--- src/rtl/local_port_buffered.sv ---
// local_port_buffered: ring-router local eject/inject stage; optional LOCAL_INJ_STARVE_EN starvation override on channel NUM_CH-1
module local_port_buffered #(
   parameter int NUM_CH     = 4,
   parameter int DATA_WIDTH = 64,
   parameter int VALID_POS  = 63,
   parameter int TIME_LSB   = 40,
   parameter int TIME_WIDTH = 8,
   parameter int PPV_LSB    = 32,
   parameter int INJ_DEPTH  = 4,
   parameter int EJ_DEPTH   = 4,
   parameter int CNT_WIDTH  = 4
) (
   input  logic                         clk,
   input  logic                         rst_n,
   input  logic [NUM_CH*DATA_WIDTH-1:0] in_flit,
   input  logic [NUM_CH-1:0]            merge,
   input  logic [DATA_WIDTH-1:0]        inj_flit,
   input  logic                         inj_valid,
   output logic                         inj_ready,
   output logic [NUM_CH*DATA_WIDTH-1:0] out_flit,
   output logic [DATA_WIDTH-1:0]        ej_flit,
   output logic                         ej_valid,
   input  logic                         ej_ready,
   output logic [CNT_WIDTH-1:0]         num_flit_o
);
   localparam int IW = $clog2(INJ_DEPTH);
   localparam int EW = $clog2(EJ_DEPTH);
   localparam int CW = $clog2(NUM_CH);
   localparam int MAXC = (1 << CNT_WIDTH) - 1;
   logic [DATA_WIDTH-1:0] inj_mem [INJ_DEPTH];
   logic [DATA_WIDTH-1:0] ej_mem [EJ_DEPTH];
   logic [IW-1:0] inj_wr, inj_rd;
   logic [IW:0] inj_cnt;
   logic [EW-1:0] ej_wr, ej_rd;
   logic [EW:0] ej_cnt;
   logic [NUM_CH-1:0] cand, free;
   logic found, ej_space, inj_ne, do_ej, do_inj, freed_one, inj_push, ej_pop;
   logic force_ej, force_free;
   logic [CW-1:0] win, win_e, inj_ch;
   logic [TIME_WIDTH-1:0] best;
   logic [DATA_WIDTH-1:0] ej_data, fwd;
   logic [NUM_CH*DATA_WIDTH-1:0] out_next;
   logic [CNT_WIDTH-1:0] num_next;
   int n;
   assign inj_ne    = inj_cnt != '0;
   assign ej_space  = ej_cnt < (EW+1)'(EJ_DEPTH);
   assign inj_ready = rst_n & (inj_cnt < (IW+1)'(INJ_DEPTH));
   assign inj_push  = inj_valid & inj_ready;
   assign ej_valid  = ej_cnt != '0;
   assign ej_pop    = ej_valid & ej_ready;
   assign ej_flit   = ej_mem[ej_rd];
   always_comb begin
      cand = '0;
      found = 1'b0;
      win = '0;
      best = '0;
      for (int c = 0; c < NUM_CH; c++) begin
         cand[c] = in_flit[c*DATA_WIDTH+VALID_POS] & in_flit[c*DATA_WIDTH+PPV_LSB+4] & ~merge[c];
         if (cand[c] && (!found || in_flit[c*DATA_WIDTH+TIME_LSB +: TIME_WIDTH] < best)) begin
            found = 1'b1;
            win = CW'(c);
            best = in_flit[c*DATA_WIDTH+TIME_LSB +: TIME_WIDTH];
         end
      end
   end
`ifdef LOCAL_INJ_STARVE_EN
   logic [3:0] starve_cnt;
   logic starve;
   assign starve     = (starve_cnt == 4'd15) & inj_ne;
   assign force_ej   = starve & cand[NUM_CH-1] & ej_space;
   assign force_free = starve & (~cand[NUM_CH-1] | ej_space);
   always_ff @(posedge clk or negedge rst_n)
      if (!rst_n) starve_cnt <= '0;
      else starve_cnt <= (!inj_ne || do_inj) ? 4'd0 : (starve_cnt == 4'd15) ? 4'd15 : starve_cnt + 4'd1;
`else
   assign force_ej   = 1'b0;
   assign force_free = 1'b0;
`endif
   always_comb begin
      win_e = force_ej ? CW'(NUM_CH-1) : win;
      do_ej = (found | force_ej) & ej_space;
      ej_data = in_flit[win_e*DATA_WIDTH +: DATA_WIDTH];
      fwd = ej_data & ~(DATA_WIDTH'(1) << (PPV_LSB+4));
      freed_one = do_ej & (ej_data[PPV_LSB +: 4] == 4'd0);
      free = '0;
      inj_ch = '0;
      for (int c = NUM_CH-1; c >= 0; c--) begin
         free[c] = ~in_flit[c*DATA_WIDTH+VALID_POS] | merge[c] | (freed_one && win_e == CW'(c)) | (force_free && c == NUM_CH-1);
         if (free[c]) inj_ch = CW'(c);
      end
      do_inj = inj_ne & (|free);
      out_next = '0;
      for (int c = 0; c < NUM_CH; c++)
         out_next[c*DATA_WIDTH +: DATA_WIDTH] = (do_inj && inj_ch == CW'(c)) ? inj_mem[inj_rd] :
            (merge[c] || (freed_one && win_e == CW'(c))) ? '0 :
            (do_ej && win_e == CW'(c)) ? fwd : in_flit[c*DATA_WIDTH +: DATA_WIDTH];
      n = int'(num_flit_o) + int'(do_inj) - int'(freed_one) - $countones(merge);
      num_next = (n < 0) ? '0 : (n > MAXC) ? '1 : CNT_WIDTH'(n);
   end
   always_ff @(posedge clk or negedge rst_n)
      if (!rst_n) begin
         out_flit <= '0;
         num_flit_o <= '0;
         inj_wr <= '0;
         inj_rd <= '0;
         inj_cnt <= '0;
         ej_wr <= '0;
         ej_rd <= '0;
         ej_cnt <= '0;
      end else begin
         out_flit <= out_next;
         num_flit_o <= num_next;
         inj_wr <= inj_wr + IW'(inj_push);
         inj_rd <= inj_rd + IW'(do_inj);
         inj_cnt <= inj_cnt + (IW+1)'(inj_push) - (IW+1)'(do_inj);
         ej_wr <= ej_wr + EW'(do_ej);
         ej_rd <= ej_rd + EW'(ej_pop);
         ej_cnt <= ej_cnt + (EW+1)'(do_ej) - (EW+1)'(ej_pop);
      end
   always_ff @(posedge clk) begin
      if (inj_push) inj_mem[inj_wr] <= inj_flit;
      if (do_ej) ej_mem[ej_wr] <= ej_data;
   end
endmodule
--- config.mk ---
export PLATFORM = ihp-sg13g2
export DESIGN_NAME = local_port_buffered
export DESIGN_NICKNAME = d
export VERILOG_FILES = /design/src/rtl/local_port_buffered.sv
export SDC_FILE = /design/constraint.sdc
export NUM_CORES = 1
export LEC_CHECK = 0
export BUFFER_PORTS_ARGS = -buffer_cell sg13g2_buf_4
export CAP_MARGIN = 40
export CORE_MARGIN = 20
export CORE_UTILIZATION = 35
export CTS_CLUSTER_DIAMETER = 80
export DETAILED_ROUTE_END_ITERATION = 10
export PLACE_DENSITY_LB_ADDON = 0.05
export SLEW_MARGIN = 15
export SYNTH_ARGS = -nofsm -noshare
export SYNTH_HDL_FRONTEND = slang
export SYNTH_SLANG_ARGS = --single-unit
--- constraint.sdc ---
create_clock -name clk -period 4.87 [get_ports clk]
set_clock_uncertainty 0.1 [all_clocks]
set_input_delay 0.7305 -clock clk [delete_from_list [all_inputs] [get_ports clk]]
set_output_delay 0.7305 -clock clk [all_outputs]
set_load 0.05 [all_outputs]
==> results of run 1 <==
-- cells by family after synthesis --
logic type      synth area share (%)
compound gates                 7.581
xor+xnor                      0.4500
buf+inv                        6.316
flops                          56.84
mux                            21.05
other cells                  0.01071
simple gates                   7.754
-- power breakdown --
part	switching, mW	internal (mW)
clock	2.07	3.94
sequential	0.884	12.3
combinational	4.96	3.96
-- worst paths after layout --
check,end,start,slack (ps),cells past startpoint
setup / recovery,out_flit[49],merge[0],260,24
hold / removal,ej_mem[3][36],ej_mem[3][36],180,1
setup reg to reg,out_flit[141],inj_rd[0],2490,6
hold reg to reg,ej_mem[3][36],ej_mem[3][36],180,1
max in group asynchronous,out_flit[135],rst_n,2310,8
min in group asynchronous,out_flit[119],rst_n,490,1
-- metrics by stage --
| step | hold WS (ps) | cell area (µm²) | power (mW) |
|---|---|---|---|
| detailed placement | 180.5 | 80330 | 22.32 |
| floorplan | 162.5 | 71450 | 18.78 |
| global route | 197.2 | 86420 | 29.27 |
| global placement | 172.7 | 80330 | 22.31 |
| finish | 184.3 | 86420 | 28.12 |
| CTS | 188.0 | 86420 | 28.34 |
-- cell usage after synthesis (all sizes together), types with 11 or more instances --
library cell    n
o21ai         291
a22oi          73
xnor2          17
nand3         132
nand2b         16
nor2b          11
mux2          517
inv           150
or2            16
dfrbpq        786
and2           24
a21oi         147
nor2           35
buf           337
a21o           17
nand2         337
nor3           21
mux4          128
-- cells in the final DEF, fill, tap and decap left out, drive strengths merged, types with 17 or more instances in the layout --
master and count:
buf 1160, nand2 337, mux2 517, o21ai 291
tiehi 512, a21o 17, mux4 128, a21oi 147
nand3 132, a22oi 73, nor2 35, dfrbpq 786
and2 24, inv 164, xnor2 17, nor3 21
-- repair_timing --
| action | CTS | global route |
|---|---|---|
| setup endpoints to repair | 0 | 18 |
| hold buffers | 0 | 0 |
| gates resized for setup | 0 | 1 |
| setup buffers | 0 | 0 |
-- registers in the layout (all words and copies together) (netlist names) --
name	count
out_flit	256
inj_wr	2
inj_mem	256
num_flit_o	4
inj_rd	2
ej_wr	2
ej_mem	256
inj_cnt	3
ej_cnt	3
ej_rd	2
-- layout make-up --
class                      instances  area, µm²  area share [%]
clock inverter                    14      105.2          0.1218
clock buffer                     132       5988           6.928
sequential                       786      38510           44.55
inverter                         150      816.5          0.9447
timing repair buffer            1028      12340           14.28
multi-input combinational       1837      24950           28.87
tie                              512       3716           4.300
-- layer usage --
layer | GRT usage (%) | vias to the layer above | part of all wire, %
Metal5 | 0 | - | 0.041
Metal2 | 24.14 | 12790 | 49
Metal1 | - | 13790 | -
Metal4 | 0.1442 | 10 | 2.3
Metal3 | 19.38 | 452 | 49
-- critical path, stage by stage --
cell	delay (ps)
buf_4	80
nand3b_1	140
buf_2	140
o21ai_1	100
nand2_1	80
or2_1	180
a22oi_1	200
nand3_1	130
a221oi_1	240
or4_1	180
a21oi_2	100
nor2_1	150
buf_2	210
a21oi_1	170
a21oi_1	260
nand4_1	250
or3_1	270
o21ai_1	150
and2_1	190
buf_1	180
buf_1	200
buf_1	230
a22oi_1	130
inv_1	50
==> reports/qor.yml, run 1 <==
hpwl_um: 165200
clk_latency_ps: 370
pwr_density_cell_nw_per_um2: 325.4
maxCapViolCount: 0
netlist_top_cells_area: "dfrbpq_1 (57%), mux2_1 (14%), mux4_1 (7.2%), o21ai_1 (3.9%), nand2_1 (3.6%)"
ir_drop_mv: 8.999
wl_metal3_um: 96600
fp.dieW_um: 480.0
setup_viol: 0
yosys_most_used_dff: "dfrbpq_1"
clockRootBuffer: "buf_16"
status: "finished, violations left"
cts_tree: "done"
grt_pass1_wl_um: 267600
antenna_cells: 0
clockBufferDepth: 3
cts-buffers-inserted: 121
h-tree-depth: 4
fmax_mhz: 216.8
taps: 0
die_area_um2: 230400
rsz0062_at_grt: "false"
tns_ps: 0
setup_ws_ps: 257.9
clock-sinks: 786
wl_um: 197200
drtPass1Iterations: 5
nets: 4764
violations: "fanout limit"
grt_antenna_before_repair: 0
ys_types: 38
start_util_pct: 35.44
worstSetupStartpointType: "input port"
finalCoreUtilization_pct: 45.22
gr-total-overflow: 0
ios: 654
synth_warnings: 1
hold_path.class: "reg -> reg"
path_clk_slew_ps: 30
slew_violations: 0
worst-path-max-fanout: 8
wl_metal4_um: 4478
fillers: 11050
final_antenna_net_count: 0
synth_top_area_cell: "dfrbpq_1"
synth.ff_latch_count: 786
path_class: "in -> reg"
rows: 115
crit_required_ps: 5020
post-place-ws_ps: -106.1
syn_area_per_cell_um2: 21.78
io_buffers: 653
yosysTopAreaCellShare_pct: 56.84
drv_fanout: 1
fp.dieH_um: 480.0
critPathCaptureType: "flop"
wire_per_inst_um: 44.22
first_global_vias: 29020
via_per_inst: 6.065
area_delta_synth_final_pct: 27.57
fin_crit_sh_pct: 94.70
final_cells: 4459
p_leak_nw: 7180
wl_metal2_um: 96040
post-route-min-period_ps: 4612
synthCells: 3111
slew-limit-headroom_pct: 62.04
globalplace.congestion: 0.5528
first_iter_violations: 1631
hold_viol: 0
syn_area_um2: 67740
worstMarginPinSlew_ps: 951.9
grt_use_total_pct: 10.82
drive_above_1_share_pct: 18.79
arrival_ps: 4760
drc: 0
grt_max_degree: 17
vias: 27040
coreArea_um2: 191100
dp.cells: 4313
synth_seq_area_share_pct: 56.84
(Power assumes the default switching activity.)
==> inputs of run 2 (changes only) <==
==> constraint.sdc (replaced) <==
create_clock -name clk -period 4.87 [get_ports clk]
set_clock_uncertainty 0.1 [all_clocks]
set_input_delay 0.974 -clock clk [delete_from_list [all_inputs] [get_ports clk]]
set_output_delay 0.974 -clock clk [all_outputs]
set_load 0.05 [all_outputs]
==> run 2 against run 1 <==
  * The flow still finishes with violations (fanout limit)
  * Wire length shrank 0.28%
  * Worst hold slack got worse by 3.9 ps
  * Sequential power about the same
  * Combinational power is essentially flat
  * Total power is 0.27% higher
  * Global-route usage is essentially flat
  * Critical path depth stayed put
  * Register-to-register slack improved by 70 ps
  * Sequential share of layout area down 0.098 points
  * Setup slack better by 140 ps
  * Final cell count rose by 0.18%
  * Non-clock buffer count is 2 higher
==> reports/qor.yml, run 2 (synthesis gave the netlist of run 1 again) <==
first_global_vias: 29040  # +0.062%
hold_viol: 0  # unchanged
gr-total-overflow: 0  # unchanged
clock-sinks: 786  # unchanged
slew-limit-headroom_pct: 73.53  # +11 points
fp.dieH_um: 480.0  # unchanged
p_leak_nw: 7178  # about the same
drtPass1Iterations: 4  # -1
clockRootBuffer: "buf_16"
grt_antenna_before_repair: 0  # unchanged
hpwl_um: 164200  # -0.64%
start_util_pct: 35.44  # unchanged
whs_path_depth: 1  # unchanged
rows: 115  # unchanged
coreArea_um2: 191100  # unchanged
slew_violations: 0  # unchanged
total_power_mw: 28.20  # +0.27%
rsz0062_at_grt: "false"
final_cell_mix: "dfrbpq_1 (786), buf_4 (662), mux2_1 (517), tiehi (512), nand2_1 (335)"
top_regs: "ej_mem (256), inj_mem (256), out_flit (256)"
clk_latency_ps: 370  # about the same
path_class: "in -> reg"
pwr_density_cell_nw_per_um2: 325.6  # about the same
ir_drop_mv: 14.65  # +63%
drc: 0  # unchanged
vias: 27240  # +0.74%
layout_commonest_cell: "dfrbpq_1"
wl_um: 196600  # -0.28%
fin_crit_sh_pct: 91.89  # -2.8 points
first_iter_violations: 1502  # -7.9%
grt_max_degree: 17  # unchanged
globalplace.congestion: 0.5529  # about the same
r2r_cells: 8  # +2
nets: 4767  # +0.063%
critPathCaptureType: "flop"
area_delta_synth_final_pct: 27.85
taps: 0  # unchanged
post-route-min-period_ps: 4475  # -136.8 ps
tns_ps: 0  # unchanged
dpl_cell_area_um2: 80410  # about the same
final_cells: 4467  # +0.18%
maxCapViolCount: 0  # unchanged
worstSetupStartpointType: "input port"
violations: "fanout limit"
fmax_mhz: 223.5  # +3.1%
post-place-ws_ps: -81.45  # +24.61 ps
wl_metal3_um: 96560  # about the same
wl_metal4_um: 4818  # +7.6%
dp.cells: 4315  # +0.046%
antenna_cells: 0  # unchanged
cts_setup_buffers: 0  # unchanged
grt_use_total_pct: 10.79  # -0.027 points
wire_per_inst_um: 44.02  # -0.46%
cts-buffers-inserted: 122  # +0.83%
die_area_um2: 230400  # unchanged
fin_area_um2: 86610  # +0.22%
path_clk_slew_ps: 30  # about the same
setup_viol: 0  # unchanged
status: "finished, violations left"
ios: 654  # unchanged
drv_fanout: 1  # unchanged
final_antenna_net_count: 0  # unchanged
clockBufferDepth: 3  # unchanged
arrival_ps: 4630  # -130 ps
setup_ws_ps: 394.7  # +136.8 ps
hold_path.class: "reg -> reg"
drive_above_1_share_pct: 19.12  # +0.32 points
worst-path-max-fanout: 8  # unchanged
cts_tree: "done"
grt_pass1_wl_um: 266200  # -0.52%
crit_required_ps: 5020  # about the same
wl_metal2_um: 95200  # -0.88%
worstMarginPinSlew_ps: 663.7  # -288.2 ps
h-tree-depth: 4  # unchanged
fp.dieW_um: 480.0  # unchanged
io_buffers: 653  # unchanged
via_per_inst: 6.098  # +0.56%
run 2: cell count changes in the layout (fill, tap and decap cells not counted):
cell    delta
inv_4      -3
buf_16     +1
buf_8      +3
inv_1      +5
buf_1     -13
buf_4      +7
buf_2      +8
run 2: power breakdown:
group / total (mW) / internal (mW) / switching [mW]
Combinational: 8.91 / 3.97 / 4.94
Sequential: 13.2 / 12.3 / 0.903
Clock: 6.09 / 4.02 / 2.06
run 2: what timing repair did:
| item | in CTS | in global routing |
|---|---|---|
| gates resized for setup | 0 | 1 |
| endpoints found under the setup margin | 0 | 7 |
| hold buffers | 0 | 0 |
run 2: layer usage:
metal	share of wire, %	GRT usage [%]
Metal2	48	24.10
Metal3	49	19.33
Metal4	2.5	0.1262
Metal5	0.034	0
run 2: worst paths after layout:
kind | startpoint | to | slack, ps
worst max-delay path | merge[0] | out_flit[49] | 390
min in group asynchronous | rst_n | out_flit[109] | 750
worst min-delay path | ej_mem[3][63] | ej_mem[3][63] | 180
worst min register to register | ej_mem[3][63] | ej_mem[3][63] | 180
max in group asynchronous | rst_n | out_flit[201] | 2410
worst max register to register | inj_cnt[2] | inj_mem[3][24] | 2560
run 2: critical path, stage by stage:
cell and delay (ps):
buf_4 80, nand3b_1 130, buf_2 140, o21ai_1 100, nand2_1 80, or2_1 180, a22oi_1 190, nand3_1 130
a221oi_1 230, or4_1 180, a21oi_2 100, nor2_1 150, buf_2 200, a21oi_1 120, a21oi_1 210, nand4_1 180
or3_1 230, o21ai_1 130, and2_1 210, buf_1 230, buf_1 120, buf_1 150, a22oi_1 110, inv_1 40
run 2: cell type report:
class | count | area, µm²
fill | 11020 | 104500
sequential | 786 | 38510
multi-input combinational | 1837 | 24950
timing repair buffer | 1030 | 12420
clock buffer | 136 | 6104
tie | 512 | 3716
inverter | 150 | 816.5
clock inverter | 16 | 99.79
run 2: stage by stage:
| stage | hold WS, ps | util, % |
|---|---|---|
| floorplan | 162.5 | - |
| global placement | 174.5 | 42.07 |
| detailed placement | 175.5 | 42.07 |
| CTS | 182.5 | 45.32 |
| global route | 195.1 | 45.32 |
| finish | 180.4 | 45.32 |
==> inputs of run 3 (changes only) <==
--- a/config.mk
+++ b/config.mk
@@ -5,6 +5,7 @@
 export SDC_FILE = /design/constraint.sdc
 export NUM_CORES = 1
 export LEC_CHECK = 0
+export ABC_AREA = 1
 export BUFFER_PORTS_ARGS = -buffer_cell sg13g2_buf_4
 export CAP_MARGIN = 40
 export CORE_MARGIN = 20
==> run 3 against run 2 <==
  * The flow finishes with violations (fanout limit, setup timing)
  * Cell area up 4.9%
  * Clock power down 2%
  * Setup slack worse by 510 ps
  * Utilization up 3.1 points
  * Critical path type unchanged
==> reports/qor.yml, run 3 <==
clock-sinks: 786  # unchanged
taps: 0  # unchanged
io_buffers: 653  # unchanged
seq_area_um2: 38510  # unchanged
multi_input_area_um2: 24030  # -3.7%
gr-total-overflow: 0  # unchanged
synth_compound_area_share_pct: 17.29  # +9.7 points
rsz0062_at_grt: "true"
drtPass1Iterations: 5  # +1
synth_seq_area_share_pct: 57.97  # +1.1 points
nets: 5807  # +22%
setup_viol: 4  # +4
layout_commonest_cell: "dfrbpq_1"
cts-buffers-inserted: 120  # -1.6%
path_clk_slew_ps: 30  # about the same
setup_ws_ps: -112.9  # -507.7 ps
yosys-top-cells-count: "dfrbpq_1 (786), o21ai_1 (651), nand2_1 (508)"
clockRootBuffer: "buf_16"
via_per_inst: 5.887  # -3.5%
worstMarginPinSlew_ps: 403.4  # -260.3 ps
slew_violations: 0  # unchanged
pwr_density_cell_nw_per_um2: 306.3  # -5.9%
top_regs: "ej_mem (256), inj_mem (256), out_flit (256)"
globalplace.congestion: 0.5653  # +2.2%
die_area_um2: 226200  # -1.8%
synth_warnings: 1  # unchanged
grt_pass1_wl_um: 286700  # +7.7%
synthCells: 3788  # +22%
netlist_top_cells_area: "dfrbpq_1 (58%), o21ai_1 (8.9%), mux2_1 (6.3%), nand2_1 (5.6%), a21oi_1 (4.8%)"
grt_max_degree: 17  # unchanged
fp.dieW_um: 475.7  # -0.90%
fin_crit_sh_pct: 102.3  # +10 points
p_leak_nw: 6696  # -6.7%
critPathCaptureType: "flop"
total_power_mw: 27.83  # -1.3%
synth_top_area_cell: "dfrbpq_1"
synth_xor_area_share_pct: 0.5900  # +0.14 points
clockBufferDepth: 3  # unchanged
hold_path.class: "reg -> reg"
final_cells: 5504  # +23%
dp.cells: 5329  # +23%
drive_above_1_share_pct: 21.02  # +1.9 points
path_class: "in -> reg"
maxCapViolCount: 0  # unchanged
start_util_pct: 35.41  # -0.036 points
synth_comb_area_leader: "compound AO/OA/AOI/OAI gates"
antenna_cells: 0  # unchanged
arrival_ps: 5140  # +510 ps
worstSetupStartpointType: "input port"
holdWs_ps: 182.7  # +2.293 ps
grt_antenna_before_repair: 2  # +2
final_cell_mix: "dfrbpq_1 (786), buf_4 (700), o21ai_1 (651), tiehi (512), nand2_1 (500)"
first_global_vias: 33340  # +15%
h-tree-depth: 4  # unchanged
crit_required_ps: 5020  # about the same
worstHoldStart: "ej_cnt[0]"
drv_fanout: 1  # unchanged
wire_per_inst_um: 37.51  # -15%
worst-path-max-fanout: 7  # -1
syn_area_per_cell_um2: 17.54  # -19%
vias: 32400  # +19%
grt_use_total_pct: 11.48  # +0.69 points
drc: 0  # unchanged
status: "finished, violations left"
slew-limit-headroom_pct: 83.91  # +10 points
hpwl_um: 171500  # +4.5%
wl_um: 206500  # +5.0%
hold_viol: 0  # unchanged
rows: 114  # -0.87%
cts_tree: "done"
area_delta_synth_final_pct: 36.76
ys_types: 34  # -11%
synthMuxAreaShare_pct: 6.337  # -15 points
synth-simple-area-share_pct: 11.80  # +4.0 points
r2r-start: "inj_rd[0]"
clk_latency_ps: 370  # about the same
post-route-min-period_ps: 4983  # +507.7 ps
cp_common_cell: "nand2_2"
yosysMostFrequentCell: "dfrbpq_1"
coreArea_um2: 187600  # -1.8%
fillers: 10950  # -0.65%
final_antenna_net_count: 0  # unchanged
ir_drop_mv: 14.21  # -3.0%
fp.dieH_um: 475.7  # -0.90%
slowest_stage: "xor2_1"
startpoint: "merge[0]"
slowest_delay_ps: 170  # -60 ps
yosys_most_used_dff: "dfrbpq_1"
synth.ff_latch_count: 786  # unchanged
first_iter_violations: 1593  # +6.1%
yosysTopAreaCellShare_pct: 57.97  # +1.1 points
violations: "fanout limit, setup timing"
ios: 654  # unchanged
syn_area_um2: 66430  # -1.9%
fmax_mhz: 200.7  # -10%
-- run 3: cell count changes after synthesis, sizes merged, moves of 53 or more --
cell    delta
inv      +110
nand2    +230
o21ai    +360
a21oi    +211
mux4     -128
mux2     -285
nand3    +139
a221oi    +53
-- run 3: cell type report --
class	instances	share of cell area, %
Clock buffer	132	6.519
Timing Repair Buffer	1381	18.85
Tie cell	512	4.090
Clock inverter	15	0.1178
Multi-Input combinational cell	2418	26.45
Inverter	260	1.592
Sequential cell	786	42.38
-- run 3: path summary, 6_finish.rpt --
kind / to / slack (ps) / cells after the start
min in group asynchronous: out_flit[52] / 720 / 1
worst min register to register: ej_cnt[0] / 180 / 1
max in group asynchronous: out_flit[75] / 2030 / 8
worst max register to register: out_flit[93] / 2410 / 10
worst max-delay path: num_flit_o[0] / -110 / 65
worst min-delay path: ej_cnt[0] / 180 / 1
-- run 3: through the flow --
step                      TNS, ps  setup slack [ps]  cell area [µm²]  util [%]
after CTS                       0             20.75            90380     48.18
after floorplan            -175.7            -58.57            70180         -
after detailed placement   -82550            -463.0            84310     44.94
final                      -370.3            -112.9            90850     48.43
after global routing       -16950            -366.9            90850     48.43
after global placement     -57490            -391.7            84300     44.94
-- run 3: metal layers --
layer   GRT usage, %  part of all wire, %  wire length, µm  vias to the layer above
Metal5             0                0.024               50                        -
Metal2         26.25                   50           103100                    15170
Metal4        0.2337                  2.5             5200                       12
Metal1             -                    -                -                    16560
Metal3         19.99                   48            98130                      664
-- run 3: cell families (layout without fill, tap and decap cells) --
kind of cell | after synthesis | count (layout)
AND/OR/NAND/NOR | 960 | 960
buffers and inverters | 583 | 1788
AO/OA/AOI/OAI | 1199 | 1199
other | 1 | 512
XOR/XNOR | 27 | 27
flip-flops | 786 | 786
multiplexers | 232 | 232
-- run 3: worst max-delay path: cells and delay by family --
family	cells	cell delay, ps
AO/OA/AOI/OAI	3	280
buffers and inverters	9	790
XOR/XNOR	1	170
AND/OR/NAND/NOR	52	2890
-- run 3: report_power, final --
part           internal [mW]  switching (mW)  total (mW)
clock network           3.90            2.04        5.95
logic                   3.20            5.67        8.87
registers               12.2           0.825        13.0
total                   19.3            8.53        27.8
-- run 3: what timing repair did --
action,CTS,global route
gates resized for setup,0,63
pin swaps,3,44
endpoints found under the setup margin,3,358
hold buffers,0,0
setup buffers,4,24
